[src/rtl/leading_zeros_pkg.sv]
// Shared constants and state encoding for the leading-zero counter and
// its inverse, the sequential denormalizer.
package leading_zeros_pkg;

  localparam int unsigned LZ_WIDTH = 8;
  localparam int unsigned LZ_CW    = 4;

  typedef enum logic [1:0] {
    IDLE  = 2'd0,
    SHIFT = 2'd1,
    DONE  = 2'd2
  } lz_state_e;

endpackage : leading_zeros_pkg

[src/rtl/leading_zeros_restore.sv]
// Sequential denormalizer: rebuilds in_mant >> in_zeros one bit per clock,
// flagging pairs that are not a legal normalized encoding.
module leading_zeros_restore
  import leading_zeros_pkg::*;
#(
  parameter int unsigned WIDTH = LZ_WIDTH,
  parameter int unsigned CW    = LZ_CW
) (
  input  logic             clk,
  input  logic             rst_n,
  input  logic             in_valid,
  output logic             in_ready,
  input  logic [WIDTH-1:0] in_mant,
  input  logic [CW-1:0]    in_zeros,
  output logic             out_valid,
  input  logic             out_ready,
  output logic [WIDTH-1:0] out_num,
  output logic             out_err
);

  localparam logic [CW-1:0] ZMAX = CW'(WIDTH);

  lz_state_e        state_q, state_d;
  logic [WIDTH-1:0] shreg_q, shreg_d;
  logic [CW-1:0]    cnt_q, cnt_d;
  logic             err_q, err_d;

  logic [CW-1:0]    zeros_sat_c;
  logic             illegal_c;

  // Saturated shift count and legality of the offered pair
  always_comb begin
    zeros_sat_c = (in_zeros > ZMAX) ? ZMAX : in_zeros;
    illegal_c   = (in_zeros > ZMAX)
               || ((in_zeros < ZMAX) && !in_mant[WIDTH-1])
               || ((in_zeros == ZMAX) && (in_mant != '0));
  end

  always_ff @(posedge clk or negedge rst_n) begin
    if (!rst_n) begin
      state_q <= IDLE;
      shreg_q <= '0;
      cnt_q   <= '0;
      err_q   <= 1'b0;
    end else begin
      state_q <= state_d;
      shreg_q <= shreg_d;
      cnt_q   <= cnt_d;
      err_q   <= err_d;
    end
  end

  always_comb begin
    state_d = state_q;
    shreg_d = shreg_q;
    cnt_d   = cnt_q;
    err_d   = err_q;
    unique case (state_q)
      IDLE: begin
        if (in_valid) begin
          shreg_d = in_mant;
          cnt_d   = zeros_sat_c;
          err_d   = illegal_c;
          state_d = (zeros_sat_c != '0) ? SHIFT : DONE;
        end
      end
      SHIFT: begin
        shreg_d = {1'b0, shreg_q[WIDTH-1:1]};
        cnt_d   = cnt_q - CW'(1);
        if (cnt_q == CW'(1)) state_d = DONE;
      end
      DONE: begin
        if (out_ready) state_d = IDLE;
      end
      default: state_d = IDLE;
    endcase
  end

  // Handshake flags decode straight from state; data comes from registers
  assign in_ready  = (state_q == IDLE);
  assign out_valid = (state_q == DONE);
  assign out_num   = shreg_q;
  assign out_err   = err_q;

endmodule : leading_zeros_restore

[config.mk]
export PLATFORM = asap7
export DESIGN_NAME = leading_zeros_restore
export DESIGN_NICKNAME = d
export VERILOG_FILES = /design/src/rtl/leading_zeros_pkg.sv /design/src/rtl/leading_zeros_restore.sv
export SDC_FILE = /design/constraint.sdc
export NUM_CORES = 1
export LEC_CHECK = 0
export BUFFER_PORTS_ARGS = -buffer_cell BUFx4_ASAP7_75t_R
export CAP_MARGIN = 20
export CORE_MARGIN = 1.5
export CORE_UTILIZATION = 48
export CORNER = TC
export DETAILED_ROUTE_END_ITERATION = 8
export PLACE_DENSITY = 0.77
export SETUP_SLACK_MARGIN = 10.0
export SYNTH_ARGS = -nofsm -noshare
export SYNTH_HDL_FRONTEND = slang
export SYNTH_SLANG_ARGS = --single-unit
[constraint.sdc]
# times in ps, capacitances in fF
create_clock -name clk -period 200 [get_ports clk]
set_input_delay 40 -clock clk [delete_from_list [all_inputs] [get_ports clk]]
set_output_delay 40 -clock clk [all_outputs]
set_load 5 [all_outputs]
* Word level (Yosys, flattened, before mapping)
Cells that the tools add are included.
Word-level totals: register bits 15, input bits 16, logic and storage cells 36
Cells by class: $add $sub $neg 1, $lt $le $gt $ge 2, equality and inequality tests 7, muxes and demuxes 10, reduce and logical (&&, ||, !) cells 12
Operators by type and width (number):
- $pmux 8 s2 | 1
- $mux 2 | 4
- $mux 4 | 2
- $mux 8 | 1
- $pmux 4 s2 | 1
- $reduce_bool 8->1 | 1
- $pmux 2 s3 | 1
- $eq 4x1->1 const B | 1
- $eq 4x4->1 const B | 1
- $gt 4x4->1 const B | 1
- $lt 4x4->1 const B | 1
- $ne 2x2->1 const B | 2
- $reduce_and 2->1 | 2
- $reduce_bool 4->1 | 1
- $sub 4x1->4 const B | 1
- $reduce_and 3->1 | 1
- $eq 2x1->1 const B | 1
- $eq 2x2->1 const B | 1
- $logic_and 1x1->1 | 2
- $logic_not 2->1 | 1
- $logic_or 1x1->1 | 2
- $ne 2x1->1 const B | 1
- $reduce_bool 2->1 | 1
- $logic_not 1->1 | 1

* Longest topological paths before layout
Gate-level depths: netlist of the first run.
depth in word-level cells 6, depth in mapped cells 6, mapped depth without buffers 4

* Worst setup path before layout of the first run
OpenSTA, ideal clock, no wires.
kind reg2reg, start point reg state_q[0], end point reg shreg_q[3], in the netlist out_num[3], setup time 24.8 ps, data arrival time 185.9 ps, setup slack -10.7 ps, stages on the path, launching flop included 6, clock period less this slack 210.7 ps, path through DFFASRHQNx1 -> BUFx4f -> BUFx6f -> OR3x1 -> OA211x2 -> AOI21x1
On the way: cells in the longest elaborated chain, start to end 3, elaborated cells between the ends (all ways) 6, those cells by class 2 x eq/ne; 1 x mux; 3 x reduce/logical
Ends and longest elaborated chain:
- start, declared | RTL line leading_zeros_restore.sv:23 | lz_state_e state_q, state_d;
- start signal, assigned | RTL line leading_zeros_restore.sv:46 | state_q <= state_d;
- $eq 2x1->1 / $logic_not 2->1 (equally long branches) | RTL line leading_zeros_restore.sv:58 | unique case (state_q)
- $reduce_bool 2->1 (no line) / $ne 2x2->1 (equally long branches)
- $reduce_and 2->1 (no line)
- end signal, assigned | RTL line leading_zeros_restore.sv:47 | shreg_q <= shreg_d;
- end, declared | RTL line leading_zeros_restore.sv:24 | logic [WIDTH-1:0] shreg_q, shreg_d;
Parallel ways exist; a longest one is shown, timed or not. A chain may end at the register's enable or synchronous reset.

* Worst setup path in the final report of the first run
start point reg state_q[1], end point out out_valid
On the way: cells in the longest elaborated chain, start to end 1
Ends and longest elaborated chain:
- $eq 2x2->1 | RTL line leading_zeros_restore.sv:81 | assign out_valid = (state_q == DONE);
- end, declared | RTL line leading_zeros_restore.sv:15 | output logic out_valid,
Every way passes these cells.

==> results of run 1 <==
==> cell type report <==
class,instances,area (sq um)
Multi-Input combinational cell,64,6.87
Fill cell,142,6.20
Sequential cell,15,5.69
Timing Repair Buffer,49,5.39
Inverter,25,1.22
Tap cell,38,1.11
Tie cell,15,0.656
Clock buffer,4,0.292
==> cells in the mapped netlist <==
| master | count |
|---|---|
| DFFASRHQNx1 | 15 |
| AO21x1 | 7 |
| AOI21x1 | 6 |
| AND2x2 | 3 |
| OR4x1 | 5 |
| AND4x1 | 1 |
| OA211x2 | 6 |
| OA21x2 | 7 |
| AO21x2 | 1 |
| AND3x1 | 4 |
| BUFx6f | 2 |
| OR3x1 | 10 |
| INVx1 | 24 |
| TIEHIx1 | 1 |
| BUFx2 | 1 |
| AND5x1 | 1 |
| BUFx4f | 1 |
| AO32x1 | 2 |
| OAI21x1 | 1 |
| INVx5 | 1 |
| AOI22x1 | 1 |
| AO22x1 | 1 |
| NAND2x1 | 5 |
| BUFx12f | 1 |
| NOR2x1 | 2 |
==> metal layers <==
layer / up-vias / routed length (um)
M3: 87 / 190
M2: 685 / 119
M4: 17 / 36
M7: - / 0
M6: 0 / 0
M5: 0 / 14
M1: 481 / -
==> flip-flops by register name (all words and copies together) (netlist names) <==
name and flops:
out_num 8, cnt_q 4, state_q 2, out_err 1
==> through the flow <==
| stage | setup slack [ps] | instances |
|---|---|---|
| 2_1_floorplan | -4.88 | 123 |
| 3_3_place_gp | -2.49 | 187 |
| 3_5_place_dp | -4.91 | 187 |
| 4_1_cts | -15.8 | 206 |
| 5_1_grt | -22.1 | 210 |
| 6_report | -16.9 | 210 |
==> cell families after synthesis <==
family	synth area share, %
AND/OR/NAND/NOR	20.3
other	0.314
AO/OA/AOI/OAI	24.8
buffers and inverters	13.6
flip-flops	40.9
==> what timing repair did <==
action                                 4_1_cts  5_1_grt
pin swaps                                    1        2
setup buffers                               13        4
gates cloned                                 1        0
setup endpoints to repair                   21       26
endpoints found under the hold margin       15        0
resized for setup                           30        7
hold buffers                                 1        0
==> power breakdown <==
| group | internal [mW] | leakage (nW) | switching (mW) |
|---|---|---|---|
| Combinational | 0.293 | 13.8 | 0.258 |
| Sequential | 0.153 | 2.63 | 0.0339 |
| Clock | 0.0204 | 0.273 | 0.0279 |
| Total | 0.467 | 16.7 | 0.320 |
==> worst max-delay path: stages (launching register included) <==
cell	delay, ps
DFFASRHQNx1	63
BUFx6f	25
INVx6	8
AND2x4	18
BUFx6f	18
==> cells in the final DEF (no fill, tap or decap), drive strengths merged, types with 6 or more instances in the layout <==
cell type,count
TIEHI,15
BUF,53
AOI21,6
OA211,6
AO21,8
INV,25
OA21,8
OR3,10
DFFASRHQN,15
==> path summary, 6_finish.rpt <==
check	from	to	slack (ps)	depth (start not counted)
min in group clk	in_mant[7]	out_num[7]	24	2
worst min-delay path	rst_n	out_num[2]	10	2
max in group asynchronous	rst_n	state_q[0]	172	2
worst max register to register	state_q[1]	out_num[5]	-16	6
worst min register to register	out_num[4]	out_num[4]	71	2
worst max-delay path	state_q[1]	out_valid	-17	4
==> metrics.txt, run 1 <==
Placed Area=18.2 sq um; leakage=16.7 nW; CP startpoint kind=flop; WP data required=160 ps; post-route ant nets=0; average instance area after synthesis=0.128 sq um; Crit path arrival time=177 ps; relative slew slack=81.8%; Syn Inst Count=109; first-pass GRT wire length=569 um; Setup TNS=-143 ps; clock latency on the worst-skew pair=43 ps; synth top area cells=DFFASRHQNx1 41%, INVx1 7.5%, OR3x1 6.3%, OA21x2 5.1%, AOI21x1 5.0%; Max Transition Viols Final=0; share of layout cells above drive strength 1=44.8%; Slew @ Worst Pin=58.2 ps; kind of critical path=reg2out; core area=27.4 sq um; Ys Warns=1; Hold Slack=9.79 ps; Synth cell types=25; # clock sinks=15; Max Clk Rate=4610 MHz; routed wire length=361 um; Area growth, synth to finish=52.6%; CTS buffer count=3; VDD IR max=17500 uV; grt M4 use=2.31%; M3 usage=13.8%; die span in y=8.38 um; Vias/cell=6.05; num ports=27; routed vias=1270; CTS tree=done; H-tree level count=1; vias in the first global route=1233; Critical Path Sink Type=output pin; grt peak-use layer=M3; Total GRT Usage=6.51%; Crit Path Max Fanout=4; global route overflow=0; DIE AREA=70.3 sq um; post-route setup slack=-16.9 ps; M2 usage=13.2%; WL per Instance=1.72 um; pin count of the biggest net entering global routing=16; final core utilization=77.4%; first drt pass iteration count=2; Setup violations, final=12; worst hold path type=in2async; flops & latches, synth=15; synthesized cell area=13.9 sq um; die width=8.38 um; skew final=1.93 ps; power density over cell area=37100 nW/um^2; Worst-path clk slew=27 ps; status=complete, but fails checks; Pwr Total=0.787 mW; I/O Buffers=26; n_diodes=0; RSZ-0062 raised after global routing=yes; Rows=19; Tcrit/Tclk final=108%; sequential fraction of the synthesis area=40.9%; Final Cell Area=21.2 sq um; # Max-Cap Violations=0; final hold vios=0; Synth area leader=DFFASRHQNx1; # DRC=0; Final #Nets=189; crit path time final=217 ps; Clock Tree Root=BUFx2; hpwl dp=243 um; violated checks=setup timing; RePlAce Congestion=0.492; CTS Buffer Depth=2; Initial Util=50.7%; initial DRC count=63; post-synth top area share=40.9%
(Power assumes the default switching activity.)
==> inputs of run 2 (changes only) <==
--- a/config.mk
+++ b/config.mk
@@ -13,6 +13,7 @@
 export DETAILED_ROUTE_END_ITERATION = 8
 export PLACE_DENSITY = 0.77
 export SETUP_SLACK_MARGIN = 10.0
+export SKIP_LAST_GASP = 1
 export SYNTH_ARGS = -nofsm -noshare
 export SYNTH_HDL_FRONTEND = slang
 export SYNTH_SLANG_ARGS = --single-unit
==> metrics.txt, run 2 (synthesis gave the netlist of run 1 again) <==
CTS Buffer Depth=2; kind of critical path=reg2reg; Slew @ Worst Pin=58.2 ps; vias in the first global route=1246; Final Cell Area=21.1 sq um; Area growth, synth to finish=51.7%; DP Cell Count=187; worst hold path type=in2async; # DRC=0; first drt pass iteration count=2; DIE AREA=70.3 sq um; Critical Path Sink Type=flop; Vias/cell=6.20; RePlAce Congestion=0.492; num ports=27; Clock Tree Root=BUFx2; number of flip-flops in the largest register=8; H-tree level count=1; skew final=2.54 ps; post-route ant nets=0; Worst-path clk slew=27 ps; VDD IR max=17500 uV; Initial Util=50.7%; I/O Buffers=26; CTS buffer count=3; CTS tree=done; violated checks=setup timing; final hold vios=0; Max Transition Viols Final=0; final core utilization=76.9%; clock latency on the worst-skew pair=43 ps; relative slew slack=81.8%; Final #Nets=188; Placed Area=18.2 sq um; commonest non-fill, non-tap cell in the layout=INVx1; most frequent cells in the layout=22 x INVx1, 16 x BUFx3, 15 x DFFASRHQNx1, 15 x TIEHIx1, 15 x BUFx4; die span in y=8.38 um; share of layout cells above drive strength 1=44.4%; Max Clk Rate=4560 MHz; Setup violations, final=12; # Max-Cap Violations=0; first-pass GRT wire length=570 um; post-route setup slack=-19.5 ps; Tcrit/Tclk final=110%; core area=27.4 sq um; Crit path arrival time=246 ps; global route overflow=0; status=complete, but fails checks; Finished Layout Cells=209; power density over cell area=36900 nW/um^2; routed wire length=356 um; crit path time final=220 ps; WP data required=226 ps; die width=8.38 um; initial DRC count=31; # clock sinks=15; Filler Cell Count=140; CP startpoint kind=flop; n_diodes=0; hpwl dp=243 um; Rows=19; Total GRT Usage=6.52%; pin count of the biggest net entering global routing=16; RSZ-0062 raised after global routing=yes; Crit Path Max Fanout=12; WL per Instance=1.70 um; routed vias=1296; leakage=16.5 nW
## run 2: cell types whose count changed in the layout (fill, tap and decap cells not counted)
cell,change
BUFx3,-1
BUFx4f,+1
BUFx6f,-1
INVx3,+1
INVx4,-1
## run 2: per-stage QoR
stage	setup TNS, ps	setup slack (ps)	hold slack, ps	total power [mW]
after floorplan	-19.9	-4.88	18.8	0.525
after global placement	-5.13	-2.49	47.2	0.595
after detailed placement	-25.6	-4.91	47.3	0.601
after CTS	-138	-15.8	10.5	0.750
after global routing	-216	-22.7	8.49	0.802
final	-170	-19.5	10.5	0.778
## run 2: critical path, cell delays in order (launching register included)
cell and delay (ps):
DFFASRHQNx1 68, BUFx6f 26, BUFx4f 26, OR3x1 32, OA211x2 37, AOI21x1 13
## run 2: layer usage
| metal | vias up | routed length [um] | part of all wire [%] | track usage (%) |
|---|---|---|---|---|
| M1 | 479 | - | - | - |
| M2 | 690 | 115 | 32 | 13.1 |
| M3 | 108 | 184 | 52 | 13.9 |
| M4 | 19 | 40 | 11 | 2.25 |
| M5 | 0 | 16 | 4.5 | 2.52 |
| M6 | 0 | 0 | 0 | 0 |
| M7 | - | 0 | 0 | 0 |
## run 2: timing repair
action,4_1_cts,5_1_grt
setup buffers,13,3
hold buffers,1,0
pin swaps,1,0
cloned,1,0
gates resized for setup,29,6
endpoints found under the hold margin,15,0
endpoints found under the setup margin,21,26
## run 2: final timing paths
check	startpoint	endpoint	slack, ps	depth (start not counted)
setup / recovery	state_q[0]	out_num[2]	-20	5
setup reg to reg	state_q[0]	out_num[2]	-20	5
hold reg to reg	out_num[4]	out_num[4]	71	2
min in group clk	in_mant[7]	out_num[7]	24	2
max in group asynchronous	rst_n	state_q[1]	172	2
hold / removal	rst_n	out_num[2]	10	2
## run 2: area by class of cell
type / count / area, sq um / share of cell area [%]
tie cells: 15 / 0.656 / 3.11
clock buffers: 4 / 0.292 / 1.38
repair buffers: 48 / 5.28 / 25.0
multi-input cells: 64 / 6.87 / 32.6
inverters: 25 / 1.21 / 5.74
flip-flops and latches: 15 / 5.69 / 27.0
well taps: 38 / 1.11 / 5.25
## run 2: where the power goes
group | internal (mW) | switching [mW] | total (mW)
registers | 0.153 | 0.0339 | 0.187
logic | 0.288 | 0.256 | 0.543
clock network | 0.0204 | 0.0277 | 0.0480
total | 0.461 | 0.317 | 0.778
